This run uses the IHP SG13G2 PDK with a modified .lib file. The gates' delay, capacitance and power values were changed, so the results differ from those of the original IHP SG13G2. The other PDK files (.lef, .gds, wire RC) are unchanged.

[src/rtl/ula_multicycle_ctrl_pkg.sv]
// Shared encodings for the multicycle ULA controller: FSM states, instruction
// fields and the 3-bit ULAControl codes also consumed by the ULA itself.
package ula_multicycle_ctrl_pkg;

  typedef enum logic [3:0] {
    S_FETCH    = 4'd0,
    S_DECODE   = 4'd1,
    S_MEMADR   = 4'd2,
    S_MEMRD    = 4'd3,
    S_MEMWB    = 4'd4,
    S_MEMWR    = 4'd5,
    S_EXECUTE  = 4'd6,
    S_ALUWB    = 4'd7,
    S_BRANCH   = 4'd8,
    S_ADDIEXEC = 4'd9,
    S_ADDIWB   = 4'd10,
    S_JUMP     = 4'd11
  } state_t;

  typedef enum logic [1:0] {
    ALUOP_ADD   = 2'b00,
    ALUOP_SUB   = 2'b01,
    ALUOP_FUNCT = 2'b10
  } alu_op_t;

  localparam logic [5:0] OP_RTYPE = 6'b000000;
  localparam logic [5:0] OP_J     = 6'b000010;
  localparam logic [5:0] OP_BEQ   = 6'b000100;
  localparam logic [5:0] OP_ADDI  = 6'b001000;
  localparam logic [5:0] OP_LW    = 6'b100011;
  localparam logic [5:0] OP_SW    = 6'b101011;

  localparam logic [5:0] FN_ADD = 6'b100000;
  localparam logic [5:0] FN_SUB = 6'b100010;
  localparam logic [5:0] FN_AND = 6'b100100;
  localparam logic [5:0] FN_OR  = 6'b100101;
  localparam logic [5:0] FN_SLT = 6'b101010;

  localparam logic [2:0] ULA_AND = 3'b000;
  localparam logic [2:0] ULA_OR  = 3'b001;
  localparam logic [2:0] ULA_ADD = 3'b010;
  localparam logic [2:0] ULA_SUB = 3'b110;
  localparam logic [2:0] ULA_SLT = 3'b111;

endpackage

[src/rtl/ula_multicycle_ctrl_funct_decoder.sv]
// Combinational ULA operation decoder: forced add/sub, or the R-type funct
// field mapped to a ULAControl code with an unsupported-funct flag.
module ula_funct_decoder
  import ula_multicycle_ctrl_pkg::*;
(
  input  logic [1:0] ALUOp,
  input  logic [5:0] Funct,
  output logic [2:0] ULAControl,
  output logic       FunctIllegal
);

  always_comb begin
    // NOTE: every output gets a default first so no path leaves it unassigned (no latch).
    ULAControl   = ULA_ADD;
    FunctIllegal = 1'b0;
    case (ALUOp)
      ALUOP_ADD: ULAControl = ULA_ADD;
      ALUOP_SUB: ULAControl = ULA_SUB;
      ALUOP_FUNCT: begin
        case (Funct)
          FN_ADD:  ULAControl = ULA_ADD;
          FN_SUB:  ULAControl = ULA_SUB;
          FN_AND:  ULAControl = ULA_AND;
          FN_OR:   ULAControl = ULA_OR;
          FN_SLT:  ULAControl = ULA_SLT;
          default: FunctIllegal = 1'b1;
        endcase
      end
      default: ULAControl = ULA_ADD;
    endcase
  end

endmodule

[src/rtl/ula_multicycle_ctrl.sv]
// Multicycle control unit: sequences fetch/decode/execute/memory/writeback and
// drives the datapath selects, enables and ULAControl for the 8-bit ULA.
module ula_multicycle_ctrl
  import ula_multicycle_ctrl_pkg::*;
#(
  parameter int         OPW         = 6,
  parameter logic [3:0] RESET_STATE = 4'd0
) (
  input  logic           clk,
  input  logic           reset,
  input  logic [OPW-1:0] Opcode,
  input  logic [OPW-1:0] Funct,
  input  logic           FlagZ,
  output logic           IorD,
  output logic           MemWrite,
  output logic           IRWrite,
  output logic           RegDst,
  output logic           MemtoReg,
  output logic           RegWrite,
  output logic           ULASrcA,
  output logic [1:0]     ULASrcB,
  output logic [2:0]     ULAControl,
  output logic [1:0]     PCSrc,
  output logic           PCEn,
  output logic           Illegal
);

  state_t     r_state;
  logic [1:0] w_alu_op;
  logic [2:0] w_dec_ctrl;
  logic       w_funct_illegal;
  logic       w_op_illegal;
  logic       w_mem_write, w_ir_write, w_reg_write, w_illegal;
  logic       w_pc_write, w_branch, w_ula_active;

  always_comb begin
    case (Opcode)
      OP_LW, OP_SW, OP_RTYPE, OP_BEQ, OP_ADDI, OP_J: w_op_illegal = 1'b0;
      default:                                       w_op_illegal = 1'b1;
    endcase
  end

  always_comb begin
    case (r_state)
      S_EXECUTE: w_alu_op = ALUOP_FUNCT;
      S_BRANCH:  w_alu_op = ALUOP_SUB;
      default:   w_alu_op = ALUOP_ADD;
    endcase
  end

  ula_funct_decoder u_funct_decoder (
    .ALUOp        (w_alu_op),
    .Funct        (Funct),
    .ULAControl   (w_dec_ctrl),
    .FunctIllegal (w_funct_illegal)
  );

  always_ff @(posedge clk or posedge reset) begin
    // NOTE: state is updated with non-blocking assignments so every reader sees the pre-edge value.
    if (reset) begin
      r_state <= state_t'(RESET_STATE);
    end else begin
      case (r_state)
        S_FETCH: r_state <= S_DECODE;
        S_DECODE: begin
          case (Opcode)
            OP_LW, OP_SW: r_state <= S_MEMADR;
            OP_RTYPE:     r_state <= S_EXECUTE;
            OP_BEQ:       r_state <= S_BRANCH;
            OP_ADDI:      r_state <= S_ADDIEXEC;
            OP_J:         r_state <= S_JUMP;
            default:      r_state <= S_FETCH;
          endcase
        end
        S_MEMADR:   r_state <= (Opcode == OP_LW) ? S_MEMRD : S_MEMWR;
        S_MEMRD:    r_state <= S_MEMWB;
        S_EXECUTE:  r_state <= w_funct_illegal ? S_FETCH : S_ALUWB;
        S_ADDIEXEC: r_state <= S_ADDIWB;
        default:    r_state <= S_FETCH;
      endcase
    end
  end

  // Moore decode of the current state; FlagZ only matters through w_branch.
  always_comb begin
    IorD         = 1'b0;
    w_mem_write  = 1'b0;
    w_ir_write   = 1'b0;
    RegDst       = 1'b0;
    MemtoReg     = 1'b0;
    w_reg_write  = 1'b0;
    ULASrcA      = 1'b0;
    ULASrcB      = 2'b00;
    PCSrc        = 2'b00;
    w_pc_write   = 1'b0;
    w_branch     = 1'b0;
    w_ula_active = 1'b0;
    w_illegal    = 1'b0;
    case (r_state)
      S_FETCH: begin
        w_ir_write = 1'b1; ULASrcB = 2'b01; w_ula_active = 1'b1; w_pc_write = 1'b1;
      end
      S_DECODE: begin
        ULASrcB = 2'b11; w_ula_active = 1'b1; w_illegal = w_op_illegal;
      end
      S_MEMADR:   begin ULASrcA = 1'b1; ULASrcB = 2'b10; w_ula_active = 1'b1; end
      S_MEMRD:    IorD = 1'b1;
      S_MEMWB:    begin w_reg_write = 1'b1; MemtoReg = 1'b1; end
      S_MEMWR:    begin IorD = 1'b1; w_mem_write = 1'b1; end
      S_EXECUTE:  begin ULASrcA = 1'b1; w_ula_active = 1'b1; w_illegal = w_funct_illegal; end
      S_ALUWB:    begin w_reg_write = 1'b1; RegDst = 1'b1; end
      S_BRANCH:   begin ULASrcA = 1'b1; w_ula_active = 1'b1; PCSrc = 2'b01; w_branch = 1'b1; end
      S_ADDIEXEC: begin ULASrcA = 1'b1; ULASrcB = 2'b10; w_ula_active = 1'b1; end
      S_ADDIWB:   w_reg_write = 1'b1;
      S_JUMP:     begin PCSrc = 2'b10; w_pc_write = 1'b1; end
      default: ;
    endcase
  end

  assign ULAControl = w_ula_active ? w_dec_ctrl : ULA_AND;

  // Write enables are held off for the whole reset pulse, independent of the clock.
  assign MemWrite = w_mem_write & ~reset;
  assign IRWrite  = w_ir_write  & ~reset;
  assign RegWrite = w_reg_write & ~reset;
  assign Illegal  = w_illegal   & ~reset;
  assign PCEn     = (w_pc_write | (w_branch & FlagZ)) & ~reset;

endmodule

[config.mk]
export PLATFORM = ihp-sg13g2
export DESIGN_NAME = ula_multicycle_ctrl
export DESIGN_NICKNAME = d
export VERILOG_FILES = /design/src/rtl/ula_multicycle_ctrl_pkg.sv /design/src/rtl/ula_multicycle_ctrl_funct_decoder.sv /design/src/rtl/ula_multicycle_ctrl.sv
export SDC_FILE = /design/constraint.sdc
export NUM_CORES = 1
export LEC_CHECK = 0
export BUFFER_PORTS_ARGS = -buffer_cell sg13g2_buf_2
export CORE_AREA = 18 18 81 84
export CTS_BUF_LIST = sg13g2_buf_8
export DETAILED_ROUTE_END_ITERATION = 10
export DIE_AREA = 0 0 99 102
export LIB_FILES = /design/modified/sg13g2_stdcell_typ_1p20V_25C.lib
export SLEW_MARGIN = 30
export SYNTH_ARGS = -nofsm -noshare
export SYNTH_HDL_FRONTEND = slang
export SYNTH_SLANG_ARGS = --single-unit
[constraint.sdc]
create_clock -name clk -period 2 [get_ports clk]
set_clock_uncertainty 0.15 [all_clocks]
set_input_delay 0.1 -clock clk [delete_from_list [all_inputs] [get_ports clk]]
set_output_delay 0.1 -clock clk [all_outputs]
set_load 0.05 [all_outputs]
[ihp-sg13g2_excerpts/config.mk]
# Some lines of ihp-sg13g2/config.mk
# A value set with ?= is a default, which the design's own settings replace.
export DONT_USE_CELLS += \
sg13g2_lgcp_1 \
sg13g2_sighold \
sg13g2_slgcp_1 \
sg13g2_dfrbp_2
export MIN_ROUTING_LAYER    ?= Metal2
export MAX_ROUTING_LAYER    ?= Metal5
[ihp-sg13g2_excerpts/tech.lef]
# Some lines of ihp-sg13g2/lef/sg13g2_tech.lef
LAYER Metal1
  TYPE ROUTING ;
  DIRECTION HORIZONTAL ;
  PITCH 0.42 ;
  WIDTH 0.16 ;
END Metal1
LAYER Metal2
  TYPE ROUTING ;
  DIRECTION VERTICAL ;
  PITCH 0.48 ;
  WIDTH 0.20 ;
END Metal2
LAYER Metal3
  TYPE ROUTING ;
  DIRECTION HORIZONTAL ;
  PITCH 0.42 ;
  WIDTH 0.20 ;
END Metal3
LAYER Metal4
  TYPE ROUTING ;
  DIRECTION VERTICAL ;
  PITCH 0.48 ;
  WIDTH 0.20 ;
END Metal4
LAYER Metal5
  TYPE ROUTING ;
  DIRECTION HORIZONTAL ;
  PITCH 0.42 ;
  WIDTH 0.20 ;
END Metal5
# Some lines of ihp-sg13g2/lef/sg13g2_stdcell.lef
SITE CoreSite
  CLASS CORE ;
  SIZE 0.48 BY 3.78 ;
END CoreSite
[ihp-sg13g2_excerpts/setRC.tcl]
# Some lines of ihp-sg13g2/setRC.tcl
# kohm/um and pF/um, for estimates until the routed wires are extracted.
set_layer_rc -layer Metal2 -resistance 2.53519E-03 -capacitance 1.69121E-04
set_layer_rc -layer Metal3 -resistance 1.54329E-03 -capacitance 1.82832E-04
set_layer_rc -layer Metal4 -resistance 6.31424E-04 -capacitance 1.66454E-04
set_layer_rc -layer Metal5 -resistance 6.84051E-04 -capacitance 8.57431E-05
set_wire_rc -signal -resistance 2.07259E-03 -capacitance 1.73072E-04
set_wire_rc -clock -resistance 2.48603E-03 -capacitance 1.44812E-04
[ihp-sg13g2_excerpts/modified/cells.lib]
/* modified .lib: these are not the original PDK's values */
/* An excerpt, not the whole library; the values are the modified ones that the flow read. Cells:
   for some kinds of gate, the type with the most instances after synthesis (run 1). It also covers
   part of the worst setup path after synthesis (run 1). Delay tables are given for some arcs of
   that path, cut to the rows and columns near its slews and loads. Of an arc's conditions, only
   those that set its delay on the path are kept. The other tables are samples, cut to their first
   index points. Other cells, attributes and tables are omitted. */
/* /design/modified/sg13g2_stdcell_typ_1p20V_25C.lib (modified) */
library (sg13g2_stdcell_typ_1p20V_25C) {
  delay_model : table_lookup;
  capacitive_load_unit (1,pf);
  leakage_power_unit : "1pW";
  time_unit : "1ns";
  voltage_unit : "1V";
  nom_voltage : 1.2;
  power_lut_template (POWER_7x7ds1) {
    variable_1 : input_transition_time;
    variable_2 : total_output_net_capacitance;
  }
  lu_table_template (TIMING_DELAY_7x7ds1) {
    variable_1 : input_net_transition;
    variable_2 : total_output_net_capacitance;
  }
  power_lut_template (passive_POWER_7x1ds1) {
    variable_1 : input_transition_time;
  }
  cell (sg13g2_a21o_1) {
    area : 12.7008;
    pin (X) {
      direction : "output";
      function : "((A1*A2)+B1)";
      max_capacitance : 0.3;
      timing () {
        related_pin : "B1";
        timing_sense : positive_unate;
        timing_type : combinational;
        when : "(A1 * !A2)";
        cell_rise (TIMING_DELAY_7x7ds1) {
          index_1 ("0.3294, 0.6408, 1.263");
          index_2 ("0.039, 0.0648");
          values ( \
            "0.386793, 0.494771", \
            "0.463475, 0.570774", \
            "0.568021, 0.674725" \
          );
        }
      }
    }
    pin (A1) {
      direction : "input";
      capacitance : 0.00236429;
    }
    pin (A2) {
      direction : "input";
      capacitance : 0.00244239;
    }
    pin (B1) {
      direction : "input";
      capacitance : 0.00228952;
    }
  }
  cell (sg13g2_a21oi_1) {
    area : 9.072;
    cell_leakage_power : 136.228;
    pin (Y) {
      direction : "output";
      function : "!((A1*A2)+B1)";
      max_capacitance : 0.3;
      internal_power () {
        related_pin : "B1";
        rise_power (POWER_7x7ds1) {
          index_1 ("0.0186, 0.0966, 0.174");
          index_2 ("0.001, 0.0234, 0.039");
          values ( \
            "0.00266778, 0.00320006, 0.00315096", \
            "0.00259707, 0.00290401, 0.00296115", \
            "0.00278027, 0.00281295, 0.00288373" \
          );
        }
      }
    }
    pin (A1) {
      direction : "input";
      capacitance : 0.00262211;
    }
    pin (A2) {
      direction : "input";
      capacitance : 0.00265306;
    }
    pin (B1) {
      direction : "input";
      capacitance : 0.00250411;
    }
  }
  cell (sg13g2_buf_2) {
    area : 9.072;
    pin (X) {
      direction : "output";
      function : "A";
      max_capacitance : 0.6;
      timing () {
        related_pin : "A";
        timing_sense : positive_unate;
        timing_type : combinational;
        cell_fall (TIMING_DELAY_7x7ds1) {
          index_1 ("0.0186, 0.0966, 0.174");
          index_2 ("0.001, 0.0468");
          values ( \
            "0.0677629, 0.13605", \
            "0.108035, 0.177765", \
            "0.134512, 0.206357" \
          );
        }
      }
    }
    pin (A) {
      direction : "input";
      capacitance : 0.00280261;
    }
  }
  cell (sg13g2_buf_8) {
    area : 23.5872;
    cell_leakage_power : 1364.6;
    pin (X) {
      direction : "output";
      function : "A";
      max_capacitance : 2.4;
    }
    pin (A) {
      direction : "input";
      capacitance : 0.00916538;
    }
  }
  cell (sg13g2_dfrbpq_1) {
    area : 48.9888;
    cell_leakage_power : 1327.34;
    pin (Q) {
      direction : "output";
      function : "IQ";
      max_capacitance : 0.3;
      timing () {
        related_pin : "CLK";
        timing_sense : non_unate;
        timing_type : rising_edge;
        cell_fall (TIMING_DELAY_7x7ds1) {
          index_1 ("0.0186, 0.0966, 0.174");
          index_2 ("0.0234, 0.039");
          values ( \
            "0.232121, 0.270541", \
            "0.274007, 0.312579", \
            "0.302039, 0.340569" \
          );
        }
      }
    }
    pin (CLK) {
      direction : "input";
      capacitance : 0.00243732;
      internal_power () {
        rise_power (passive_POWER_7x1ds1) {
          index_1 ("0.0186, 0.0966, 0.174");
          values ( \
            "0.00950025, 0.00916803, 0.00919073" \
          );
        }
      }
    }
    pin (D) {
      direction : "input";
      capacitance : 0.00124927;
    }
    pin (RESET_B) {
      direction : "input";
      capacitance : 0.00447626;
    }
    ff (IQ,IQN) {
      clear : "RESET_B'";
      clocked_on : "CLK";
      next_state : "D";
    }
  }
  cell (sg13g2_inv_1) {
    area : 5.4432;
    cell_leakage_power : 86.3144;
    pin (Y) {
      direction : "output";
      function : "!(A)";
      max_capacitance : 0.3;
      timing () {
        related_pin : "A";
        timing_sense : negative_unate;
        timing_type : combinational;
        cell_rise (TIMING_DELAY_7x7ds1) {
          index_1 ("0.0186, 0.0966");
          index_2 ("0.001, 0.0234");
          values ( \
            "0.0263228, 0.108668", \
            "0.0509868, 0.163045" \
          );
        }
      }
    }
    pin (A) {
      direction : "input";
      capacitance : 0.00289612;
    }
  }
  cell (sg13g2_mux2_1) {
    area : 18.144;
    cell_leakage_power : 581.36;
    pin (X) {
      direction : "output";
      function : "(!S*A0)+(S*A1)";
      max_capacitance : 0.3;
      timing () {
        related_pin : "A0";
        timing_sense : positive_unate;
        timing_type : combinational;
        cell_rise (TIMING_DELAY_7x7ds1) {
          index_1 ("0.0186, 0.0966");
          index_2 ("0.001, 0.0234, 0.039");
          values ( \
            "0.068431, 0.1296, 0.168049", \
            "0.0991918, 0.160649, 0.199182" \
          );
        }
      }
    }
    pin (A0) {
      direction : "input";
      capacitance : 0.0025303;
    }
    pin (A1) {
      direction : "input";
      capacitance : 0.002625;
    }
    pin (S) {
      direction : "input";
      capacitance : 0.00459578;
    }
  }
  cell (sg13g2_nand2_1) {
    area : 7.2576;
    cell_leakage_power : 125.931;
    pin (Y) {
      direction : "output";
      function : "!(A*B)";
      max_capacitance : 0.3;
      timing () {
        related_pin : "A";
        timing_sense : negative_unate;
        timing_type : combinational;
        cell_rise (TIMING_DELAY_7x7ds1) {
          index_1 ("0.0186, 0.0966, 0.174");
          index_2 ("0.001, 0.0234");
          values ( \
            "0.0329411, 0.125947", \
            "0.0633731, 0.187794", \
            "0.07856, 0.236797" \
          );
        }
      }
    }
    pin (A) {
      direction : "input";
      capacitance : 0.0034054;
    }
    pin (B) {
      direction : "input";
      capacitance : 0.00351418;
    }
  }
  cell (sg13g2_nor2_1) {
    area : 7.2576;
    cell_leakage_power : 122.727;
    pin (Y) {
      direction : "output";
      function : "!(A+B)";
      max_capacitance : 0.3;
      internal_power () {
        related_pin : "B";
        rise_power (POWER_7x7ds1) {
          index_1 ("0.0186, 0.0966, 0.174");
          index_2 ("0.001, 0.0234");
          values ( \
            "0.00242614, 0.00287993", \
            "0.00233554, 0.00260482", \
            "0.0025029, 0.0025808" \
          );
        }
      }
    }
    pin (A) {
      direction : "input";
      capacitance : 0.0035576;
    }
    pin (B) {
      direction : "input";
      capacitance : 0.0034153;
    }
  }
  cell (sg13g2_nor4_1) {
    area : 10.8864;
    pin (Y) {
      direction : "output";
      function : "!(A+B+C+D)";
      max_capacitance : 0.3;
      timing () {
        related_pin : "B";
        timing_sense : negative_unate;
        timing_type : combinational;
        cell_rise (TIMING_DELAY_7x7ds1) {
          index_1 ("0.0186, 0.0966, 0.174");
          index_2 ("0.0234, 0.039, 0.0648");
          values ( \
            "0.457157, 0.67888, 1.0453", \
            "0.488969, 0.711417, 1.0784", \
            "0.514384, 0.737298, 1.10469" \
          );
        }
      }
    }
    pin (A) {
      direction : "input";
      capacitance : 0.0034945;
    }
    pin (B) {
      direction : "input";
      capacitance : 0.00351351;
    }
    pin (C) {
      direction : "input";
      capacitance : 0.00347763;
    }
    pin (D) {
      direction : "input";
      capacitance : 0.00331413;
    }
  }
  cell (sg13g2_o21ai_1) {
    area : 9.072;
    cell_leakage_power : 178.562;
    pin (Y) {
      direction : "output";
      function : "!((A1+A2)*B1)";
      max_capacitance : 0.3;
      timing () {
        related_pin : "A1";
        timing_sense : negative_unate;
        timing_type : combinational;
        cell_rise (TIMING_DELAY_7x7ds1) {
          index_1 ("0.0186, 0.0966");
          index_2 ("0.001, 0.0234, 0.039");
          values ( \
            "0.0668415, 0.223627, 0.330984", \
            "0.0953483, 0.256032, 0.363672" \
          );
        }
      }
    }
    pin (A1) {
      direction : "input";
      capacitance : 0.00323669;
    }
    pin (A2) {
      direction : "input";
      capacitance : 0.00320698;
    }
    pin (B1) {
      direction : "input";
      capacitance : 0.00308124;
    }
  }
  cell (sg13g2_or2_2) {
    area : 10.8864;
    cell_leakage_power : 216.874;
    pin (X) {
      direction : "output";
      function : "(A+B)";
      max_capacitance : 0.6;
      timing () {
        related_pin : "A";
        timing_sense : positive_unate;
        timing_type : combinational;
        cell_rise (TIMING_DELAY_7x7ds1) {
          index_1 ("0.0186, 0.0966, 0.174");
          index_2 ("0.001, 0.0468");
          values ( \
            "0.0645801, 0.134041", \
            "0.104878, 0.175085", \
            "0.132407, 0.204692" \
          );
        }
      }
    }
    pin (A) {
      direction : "input";
      capacitance : 0.00262802;
    }
    pin (B) {
      direction : "input";
      capacitance : 0.00244348;
    }
  }
  cell (sg13g2_xnor2_1) {
    area : 14.5152;
    cell_leakage_power : 399.272;
    pin (Y) {
      direction : "output";
      function : "!(A^B)";
      max_capacitance : 0.3;
      timing () {
        related_pin : "A";
        timing_sense : non_unate;
        timing_type : combinational;
        cell_rise (TIMING_DELAY_7x7ds1) {
          index_1 ("0.0186, 0.0966, 0.174");
          index_2 ("0.001, 0.0234");
          values ( \
            "0.0522203, 0.178958", \
            "0.0786603, 0.20984", \
            "0.0950853, 0.236512" \
          );
        }
      }
    }
    pin (A) {
      direction : "input";
      capacitance : 0.00505961;
    }
    pin (B) {
      direction : "input";
      capacitance : 0.00457948;
    }
  }
}
The following results are with the modified .lib, not the original.
# Word-level counts from Yosys, hierarchy flattened
# Cells that the tools add are included.
# word_totals
register_bits,4
output_inout_bits,16
# classes
n_bitwise,8
reduce_logical,11
eq_ne,23
muxes,24
# ops
operator,n
"6-bit == test, second input constant",7
4-bit one-hot mux with 6 select lines,1
4-bit one-hot mux with 5 select lines,1
"4-bit by 3-bit == test with 1-bit output, second input constant",4
"4-bit == test, second input constant",4
1-bit two-way mux,13
3-bit one-hot mux with 4 select lines,1
6-bit OR reduction,2
3-bit two-way mux,3
"4-bit by 2-bit == test with 1-bit output, second input constant",2
2-bit one-hot mux with 2 select lines,2
2-bit OR reduction,4
1-bit AND,6
"6-bit by 2-bit == test with 1-bit output, second input constant",1
"6-bit by 3-bit == test with 1-bit output, second input constant",1
"6-bit by 4-bit == test with 1-bit output, second input constant",1
6-bit zero test,1
2-bit one-hot mux with 3 select lines,1
3-bit one-hot mux with 2 select lines,1
5-bit OR reduction,1
"4-bit by 1-bit == test with 1-bit output, second input constant",1
4-bit zero test,1
4-bit OR reduction,1
3-bit OR reduction,1
other kinds (5),5

# Logic depth before layout (Yosys ltp)
# Gate-level depths: netlist (run 1).
# logic_depth
word_depth,6
depth_mapped,6
ltp_nobuf,5

# Cells and area by module
# Synthesis (run 1) repeated with hierarchy kept, for this count alone.
# hier_totals
hier_cells,96
area_unflattened_um2,1137.6
# modules_own_cells
mod,area_per_inst_um2,seq_area_each_um2,cells_per_inst,instances
ula_multicycle_ctrl,977.9,196.0,79,1
ula_funct_decoder,159.7,0.0,17,1

# Worst setup path after synthesis (run 1)
# No wires, ideal clock.
# synth_timing
kind,flip-flop to output port
startpoint,register r_state[1]
endpoint,output PCEn
stages_incl_launch_ff,4
required_time_ns,1.750
t_arrival_ns,1.851
slack_ns,-0.101
cell_sequence,dfrbpq_1 > buf_2 > nor4_1 > a21o_1
# synth_between
elab_chain_len,5
# synth_lines
element,line_no,text
"start, declared",ula_multicycle_ctrl.sv:28,state_t r_state;
"start signal, assigned",ula_multicycle_ctrl.sv:61,r_state <= state_t'(RESET_STATE);
"start signal, assigned",ula_multicycle_ctrl.sv:75,S_MEMADR: r_state <= (Opcode == OP_LW) ? S_MEMRD : S_MEMWR;
"start signal, assigned",ula_multicycle_ctrl.sv:77,S_EXECUTE: r_state <= w_funct_illegal ? S_FETCH : S_ALUWB;
4-bit == test / 4-bit zero test (equally long branches),ula_multicycle_ctrl.sv:99,case (r_state)
2-bit OR reduction (no source line) / 1-bit two-way mux (equally long branches),n/a,
1-bit two-way mux / 1-bit AND (equally long branches),"ula_multicycle_ctrl.sv:99, ula_multicycle_ctrl.sv:127",
1-bit OR (*),ula_multicycle_ctrl.sv:127,assign PCEn = (w_pc_write | (w_branch & FlagZ)) & ~reset;
1-bit AND (*),ula_multicycle_ctrl.sv:127,
"end, declared",ula_multicycle_ctrl.sv:24,"output logic PCEn,"
# Mark *: on every way between the ends. The rest lies on a longest branch, timed or not.

# Final worst setup path (run 1)
# layout_timing
startpoint,register r_state[2]
endpoint,output Illegal
# layout_between
elab_chain_len,6
# layout_lines
element,line_no,text
4-bit == test / 4-bit by 3-bit == test with 1-bit output (equally long branches),"ula_multicycle_ctrl.sv:44, ula_multicycle_ctrl.sv:99",
2-bit one-hot mux with 2 select lines,ula_multicycle_ctrl.sv:44,case (r_state)
2-bit == test,ula_multicycle_ctrl_funct_decoder.sv:16,case (ALUOp)
1-bit two-way mux,ula_multicycle_ctrl_funct_decoder.sv:16,
1-bit one-hot mux with 2 select lines (*),ula_multicycle_ctrl.sv:99,
1-bit AND (*),ula_multicycle_ctrl.sv:126,assign Illegal = w_illegal & ~reset;
"end, declared",ula_multicycle_ctrl.sv:25,output logic Illegal
# Marks and branches as above.

# Cells and area after synthesis (run 1), for the excerpt's cell types
# synth_cells_by_type
cell,n,total_area_um2
nor2_1,11,79.8
a21oi_1,8,72.6
o21ai_1,8,72.6
nand2_1,8,58.1
dfrbpq_1,4,196.0
inv_1,4,21.8
a21o_1,3,38.1
or2_2,3,32.7
xnor2_1,2,29.0
nor4_1,2,21.8
buf_8,1,23.6
mux2_1,1,18.1
buf_2,1,9.1
other types (12),29,306.6
total,85,979.7

# Worst setup path after synthesis (run 1), arc by arc
# No wires, ideal clock.
# synth_path_start
kind,flip-flop to output port
launch_clock_arrival_ns,0.0000
# synth_arcs
cell,arc,edges,input_transition_ns,fanout,load_cap_pF,cell_delay_ns
dfrbpq_1,CLK->Q,rise->fall,0.0000,7,0.0238,0.2230
buf_2,A->X,fall->fall,0.0885,10,0.0329,0.1523
nor4_1,B->Y,fall->rise,0.0700,2,0.0524,0.8900
a21o_1,B1->X,rise->rise,1.0968,1,0.0500,0.5856
# synth_path_end
t_arrival_ns,1.8510
required_time_ns,1.7500
slack_ns,-0.1010

The following results are with the modified .lib, not the original.
==> flow_metrics.tcl, run 1 <==
set metrics [dict create \
    critPathKind "reg2out" \
    required_ns 1.75 \
    cts-root-buf "buf_8" \
    r2r_start "r_state[1]" \
    layout_common_cells "buf_2 (30), nor2_1 (11), a21oi_1 (8), nand2_1 (8), o21ai_1 (8)" \
    grt_pass1_wl_mm 4.33 \
    post-route-drc-count 0 \
    max_flop_register "r_state" \
    whs_path_depth 4 \
    nets 136 \
    viasPerCell 5.66 \
    final_util_pct 33.0 \
    largestRegisters "r_state: 4 flops" \
    netlist_area_um2 980 \
    hold_path_class "in2reg" \
    rows 17 \
    post-route-min-period_ns 1.62 \
    num-fill-cells 291 \
    finalSetupTns_ns 0 \
    path_max_fanout 8 \
    synth_area_leaders "dfrbpq_1 (20%), nor2_1 (8.1%), a21oi_1 (7.4%)" \
    clk_pin_slew_ns 0.02 \
    io_buffers 30 \
    track_usage_pct 3.87 \
    rsz0062_at_grt "false" \
    wl_per_cell_um 22.1 \
    hold_start "Opcode[0]" \
    startpoint "r_state[2]" \
    start_util_pct 24.4 \
    seqCellArea_um2 196 \
    clockBufferDepth 2 \
    power.total_mw 0.579 \
    worstMarginPinSlew_ns 0.243 \
    hold-worst-slack_ns 0.184 \
    slew_headroom_pct 90.3 \
    synth_warnings 1 \
    die_height_um 102 \
    maxSlewViolCount 0 \
    final_common_cell "buf_2" \
    h-tree-depth 1 \
    synthCells 85 \
    core_um2 4010 \
    ys_seq_area_share_pct 20.0 \
    cp.arrival_ns 1.37 \
    cts-buffers-inserted 3 \
    cp-end-kind "output pin" \
    gp_congestion 0.509 \
    cts_hold_buf 0 \
    syn-num-nets 100 \
    synth_area_per_cell_um2 11.5 \
    r2r_setup_slack_ns 0.55 \
    holdPathEnd "r_state[3]" \
    area.growth.synth_to_final_pct 35.0 \
    r2r_end "r_state[1]" \
    setup_viol_count_final 0 \
    ys_ff_latch 4 \
    hold_violations 0 \
    drt_first_pass_iters 4 \
    fanout_violations 0 \
    status "complete, no violations" \
    yosysUniqueCellTypes 25 \
    p_leak_nw 267 \
    drt-initial-drc-count 39 \
    cts_setup_buffers 0 \
    ant_nets 0 \
    grt_max_degree 9 \
    fin_cells 119 \
    timing.fmax_mhz 617 \
    drive_above_1_share_pct 36.1 \
    insertedDiodeCount 0 \
    vias 673 \
    wirelength_mm 2.63 \
    die_area_um2 10100 \
    antenna_found_initial 0 \
    peakVddDrop_mv 3.69 \
    cts_tree "built" \
    cts_sinks 4 \
    period_share_pct 81.0 \
    power_density_nw_per_um2 438 \
    largest_reg_flops 4 \
    hpwlAfterDp_mm 2.24 \
    io_pins 31 \
    cp-start-kind "flop" \
    die_width_um 99 \
    r2r_cells 6 \
    multi_input_area_um2 740 \
    clkLatencyLatePin_ns 0.13 \
    placedCellCount 116 \
    yosys.area.top_type "dfrbpq_1" \
    cts_resized 0 \
    grt_overflow 0 \
    maxCapViolCount 0 \
    grt_pass1_vias 719 \
    yosysTopAreaCellShare_pct 20.0 \
    num_tap_cells 0 \
]
[how the worst max path moves through the flow]
stage	depth (start not counted)	end	slack, ns
finish	5	Illegal	0.38
global route	6	PCEn	0.26
CTS	5	Illegal	0.36
detailed placement	5	Illegal	0.52
global placement	5	Illegal	0.54
floorplan	4	PCEn	0.22
[cell type report]
class,count,share of cell area (%)
multi-input cells,75,56.0
repair buffers,33,22.2
flip-flops and latches,4,14.8
clock buffers,3,5.35
inverters,4,1.65
[cells by family (layout without fill, tap and decap cells)]
group / count (synthesis) / count (layout) / synth area share, %
DFF: 4 / 4 / 20.0
AOI/OAI and AO/OA: 22 / 22 / 22.4
xor gates and xnor gates: 3 / 3 / 4.44
buffers and inverters: 6 / 40 / 5.56
muxes: 1 / 1 / 1.85
and+or+nand+nor: 49 / 49 / 45.7
[worst max-delay path: stages (launching register included)]
cell      delay, ns
dfrbpq_1       0.29
nand2b_1       0.30
nor2_2         0.19
nand2b_1       0.12
a21oi_1        0.14
buf_2          0.19
[cell usage after synthesis]
cell type  instances
nor2_2             1
buf_2              1
nand2b_1           6
nor4_1             2
a21oi_1            8
a21o_1             3
nor2_1            11
buf_8              1
dfrbpq_1           4
nand4_1            1
or2_2              3
nand2_1            8
inv_1              4
nor3_1             6
or2_1              1
mux2_1             1
a22oi_1            2
o21ai_1            8
nor2b_1            4
xor2_1             1
a21oi_2            1
nand2b_2           2
xnor2_1            2
nor3_2             2
nand3_1            2
[through the flow]
step	cell area, µm²	worst slack, ns
after floorplan	991	0.218
after global placement	1250	0.541
after detailed placement	1250	0.522
after CTS	1320	0.362
after global routing	1320	0.259
final	1320	0.380
[layer usage]
metal | vias up | track usage [%] | wire, µm
Metal1 | 363 | - | -
Metal2 | 308 | 11.3 | 1630
Metal3 | 2 | 4.83 | 977
Metal4 | 0 | 0 | 18
Metal5 | - | 0 | 0
[report_power, final]
part	switching (mW)	total, mW	internal (mW)
Clock	0.0309	0.143	0.112
Combinational	0.207	0.310	0.103
Sequential	0.0116	0.126	0.114
Total	0.250	0.579	0.329
(Power assumes the default switching activity.)
==> run 2, diff against run 1 <==
- ABC_AREA: default -> 1
- clock period: 2 -> 1.6 ns (I/O delays scaled with it)
The following results are with the modified .lib, not the original.
==> flow_metrics.tcl, run 2 <==
set metrics [dict create \
    drt-initial-drc-count 23 \
    hpwlAfterDp_mm 2.33 \
    cts-buffers-inserted 3 \
    p_leak_nw 258 \
    hold_violations 0 \
    power_density_nw_per_um2 528 \
    cts_hold_buf 0 \
    period_share_pct 94.6 \
    die_area_um2 10100 \
    r2r_start "r_state[0]" \
    die_height_um 102 \
    largest_reg_flops 4 \
    p_comb_share_pct 54.0 \
    worst_path_most_repeated_cell "nor2_2" \
    maxSlewViolCount 0 \
    crit_chain "nor2_2, nand2_2, nor2_2, o21ai_1, nor2_1, a21oi_1, nor2b_1, buf_4" \
    cp_slowest_stage_delay_ns 0.22 \
    power_switching_mw 0.335 \
    internal-power_mw 0.424 \
    synth_most_common_cell "nor2_1" \
    hold_path_class "in2async" \
    synth_warnings 1 \
    max_flop_register "r_state" \
    placed_area_um2 1360 \
    wl_per_cell_um 18.8 \
    p_sw_share_pct 44.1 \
    grt_pass1_vias 722 \
    start_util_pct 26.2 \
    ys_ff_latch 4 \
    final_area_um2 1440 \
    viasPerCell 4.98 \
    gp_congestion 0.493 \
    rsz0062_at_grt "true" \
    cts-root-buf "buf_8" \
    wirelength_mm 2.56 \
    r2r_end "r_state[1]" \
    timing.fmax_mhz 661 \
    critPathKind "reg2out" \
    setup_viol_count_final 0 \
    synth_ff_type "dfrbpq_1" \
    largestRegisters "r_state: 4 flops" \
    drive_above_1_share_pct 47.1 \
    netlist_area_um2 1050 \
    peakVddDrop_mv 4.50 \
    synth_area_per_cell_um2 10.3 \
    track_usage_pct 3.65 \
    cp.arrival_ns 1.28 \
    cts_sinks 4 \
    cts_resized 0 \
    syn-num-nets 117 \
    io_buffers 30 \
    synth_common_cells "nor2_1 (16), inv_1 (14), nand2_1 (14)" \
    worstMarginPinSlew_ns 0.188 \
    final_common_cell "buf_2" \
    io_pins 31 \
    slew_headroom_pct 92.5 \
    cpMaxStageDelayCell "dfrbpq_2" \
    die_width_um 99 \
    dp_slack_ns 0.196 \
    drt_first_pass_iters 4 \
    yosysUniqueCellTypes 20 \
    ant_nets 0 \
    clkLatencyLatePin_ns 0.13 \
    ys_seq_area_share_pct 18.7 \
    layout_common_cells "buf_2 (29), nor2_1 (15), nand2_1 (13), inv_1 (11), o21ai_1 (10)" \
    cts_setup_buffers 0 \
    grt_max_degree 7 \
    maxCapViolCount 0 \
    fanout_violations 0 \
    status "complete, no violations" \
    post-route-drc-count 0 \
    h-tree-depth 1 \
    fin_ws_ns 0.0862 \
    antenna_found_initial 0 \
    hold-worst-slack_ns 0.224 \
    insertedDiodeCount 0 \
    synth_area_leaders "dfrbpq_1 (19%), nor2_1 (11%), nand2_1 (9.7%)" \
    path_max_fanout 4 \
    area.growth.synth_to_final_pct 36.8 \
    vias 677 \
    cp-start-kind "flop" \
    nets 153 \
    core_um2 4010 \
    r2r_setup_slack_ns 0.36 \
    rows 17 \
    r2r_cells 7 \
    cts_tree "built" \
    yosys.area.top_type "dfrbpq_1" \
    num_tap_cells 0 \
    pwr-share-clk_pct 22.8 \
    sequentialPowerShare_pct 23.3 \
    required_ns 1.37 \
    cp-end-kind "output pin" \
    clk_pin_slew_ns 0.02 \
    clockBufferDepth 2 \
    post-route-min-period_ns 1.51 \
    grt_overflow 0 \
    grt_pass1_wl_mm 4.15 \
    synthCells 102 \
    yosysTopAreaCellShare_pct 18.7 \
]
run 2: cell count changes after synthesis, moves of 4 or more:
cell / change
nor3_1: -4
inv_1: +10
nor2_1: +5
nor2_2: +5
nand2_1: +6
nand2_2: +4
run 2: power groups by stage:
stage	Sequential [mW]	Clock [mW]	Combinational [mW]
after floorplan	0.171	0	0.304
after global routing	0.180	0.182	0.445
after CTS	0.176	0.175	0.410
after global placement	0.176	0	0.408
final	0.177	0.173	0.410
after detailed placement	0.178	0	0.409
run 2: critical path: cells and delay by family (launching register included):
family | cells | cell delay [ns]
AND/OR/NAND/NOR | 5 | 0.58
buffers and inverters | 1 | 0.17
flip-flops | 1 | 0.22
AO/OA/AOI/OAI | 2 | 0.18
run 2: worst max path at each step:
stage / start / end / cells past startpoint
floorplan: r_state[2] / PCEn / 7
global placement: r_state[2] / Illegal / 8
detailed placement: r_state[3] / PCEn / 7
CTS: r_state[3] / PCEn / 7
global route: r_state[2] / Illegal / 8
finish: r_state[1] / Illegal / 8
run 2: cell type report:
class,count,area [µm²]
flip-flops and latches,4,201
clock buffers,3,70.8
repair buffers,31,285
inverters,18,129
multi-input cells,80,751
fillers,289,2570
run 2: cells by family after synthesis:
family | after synthesis | synth area share (%)
DFF | 4 | 18.7
and+or+nand+nor | 64 | 55.8
buffers and inverters | 18 | 11.7
AOI/OAI and AO/OA | 16 | 13.8
run 2: routing by layer:
layer   wire length [µm]  track usage (%)  vias to the layer above
Metal1                 -                -                      395
Metal2              1570             9.97                      277
Metal3               959             5.13                        5
Metal4                31                0                        0
Metal5                 0                0                        -
run 2: stage by stage:
step / total power [mW] / setup TNS (ns) / std cells / utilization, %
global placement: 0.583 / 0 / 133 / 33.8
floorplan: 0.475 / -0.101 / 102 / -
finish: 0.759 / 0 / 136 / 35.8
CTS: 0.762 / 0 / 136 / 35.6
global route: 0.807 / -0.0745 / 136 / 35.8
detailed placement: 0.587 / 0 / 133 / 33.8
==> run 3, diff against run 2 <==
==> constraint.sdc (replaced) <==
create_clock -name clk -period 1.94 [get_ports clk]
set_clock_uncertainty 0.15 [all_clocks]
set_input_delay 0.388 -clock clk [delete_from_list [all_inputs] [get_ports clk]]
set_output_delay 0.388 -clock clk [all_outputs]
set_load 0.05 [all_outputs]
The following results are with the modified .lib, not the original.
==> flow_metrics.tcl, run 3 (synthesis results as in run 2) <==
set metrics [dict create \
    critPathKind "in2out" \
    cts_setup_buffers 0 \
    clk_pin_slew_ns 0.02 \
    h-tree-depth 1 \
    r2r_start "r_state[3]" \
    io_pins 31 \
    setup_viol_count_final 0 \
    grt_use_metal3_pct 4.87 \
    hpwlAfterDp_mm 2.26 \
    grt_pass1_wl_mm 4.33 \
    rows 17 \
    p_leak_nw 257 \
    power.total_mw 0.631 \
    grt_overflow 0 \
    dp_slack_ns 0.0877 \
    hold_start "r_state[3]" \
    hold_violations 0 \
    wl_per_cell_um 18.5 \
    num_tap_cells 0 \
    drt-initial-drc-count 29 \
    io_buffers 30 \
    area.growth.synth_to_final_pct 37.8 \
    clkLatencyLatePin_ns 0.13 \
    cp-start-kind "primary input" \
    grt_max_degree 7 \
    wirelength_mm 2.53 \
    cts-buffers-inserted 3 \
    required_ns 1.40 \
    post-route-min-period_ns 1.82 \
    cts-root-buf "buf_8" \
    fanout_violations 0 \
    largest_reg_flops 4 \
    ant_nets 0 \
    cts_hold_buf 0 \
    track_usage_pct 3.86 \
    die_height_um 102 \
    start_util_pct 26.2 \
    insertedDiodeCount 0 \
    grt_pass1_vias 724 \
    die_area_um2 10100 \
    period_share_pct 93.8 \
    hold_path_class "reg2reg" \
    status "complete, no violations" \
    slew_headroom_pct 92.8 \
    peakVddDrop_mv 1.53 \
    cp-end-kind "output pin" \
    largestRegisters "r_state: 4 flops" \
    metal2_usage_pct 11.2 \
    rsz0062_at_grt "true" \
    grt-busiest-layer "Metal2" \
    cts_tree "built" \
    fin_ws_ns 0.121 \
    nets 153 \
    cp.arrival_ns 1.28 \
    post-route-drc-count 0 \
    startpoint "Opcode[2]" \
    gp_congestion 0.490 \
    vias 675 \
    max_flop_register "r_state" \
    worstMarginPinSlew_ns 0.180 \
    layout_common_cells "buf_2 (29), nor2_1 (15), nand2_1 (14), inv_1 (12), o21ai_1 (10)" \
    metal4_usage_pct 0 \
    timing.fmax_mhz 550 \
    die_width_um 99 \
    power_density_nw_per_um2 436 \
    maxCapViolCount 0 \
    antenna_found_initial 0 \
    path_max_fanout 3 \
    core_um2 4010 \
    drt_first_pass_iters 4 \
    final_common_cell "buf_2" \
    cts_sinks 4 \
    clockBufferDepth 2 \
    maxSlewViolCount 0 \
    viasPerCell 4.93 \
    drive_above_1_share_pct 47.4 \
]
[run 3: stage by stage]
| step | cells | utilization, % | cell area [µm²] | hold WS (ns) | setup TNS [ns] |
|---|---|---|---|---|---|
| after floorplan | 102 | - | 1080 | 0.303 | -0.0688 |
| after global placement | 133 | 33.8 | 1360 | 0.368 | 0 |
| after detailed placement | 133 | 33.8 | 1360 | 0.352 | 0 |
| after CTS | 137 | 35.7 | 1430 | 0.357 | 0 |
| after global routing | 137 | 36.1 | 1450 | 0.342 | -0.00593 |
| final | 137 | 36.1 | 1450 | 0.308 | 0 |
[run 3: layer usage]
metal / routed length [µm] / vias to the layer above / share of wire (%)
Metal1: - / 393 / -
Metal2: 1620 / 280 / 64
Metal3: 907 / 2 / 36
Metal4: 4 / 0 / 0.16
Metal5: 0 / - / 0
[run 3: power breakdown]
part           switching (mW)  internal [mW]
combinational           0.221          0.114
clock                  0.0327          0.117
sequential             0.0243          0.122
total                   0.278          0.353
[run 3: final timing paths]
path | to | slack (ns) | cells past startpoint
worst max-delay path | Illegal | 0.12 | 8
worst min-delay path | r_state[3] | 0.31 | 2
worst max register to register | r_state[2] | 0.66 | 7
worst min register to register | r_state[3] | 0.31 | 2
max in group asynchronous | r_state[1] | 1.10 | 2
min in group asynchronous | r_state[0] | 0.51 | 2
[run 3: layout make-up]
class | count | area, µm²
clock buffer | 3 | 70.8
timing repair buffer | 31 | 285
multi-input combinational | 80 | 755
inverter | 18 | 129
clock inverter | 1 | 5.44
fill | 286 | 2560
sequential | 4 | 203
[run 3: repair_timing]
item                                    in CTS  in global routing
endpoints found under the hold margin        0                  0
endpoints found under the setup margin       0                  2
gates resized for setup                      0                  4
[run 3: critical path: stages]
cell and delay (ns):
buf_2 0.08, inv_4 0.04, nand2b_1 0.18, nor3_2 0.18, nor2_1 0.08, a21oi_1 0.13, nor2b_1 0.07, buf_4 0.12
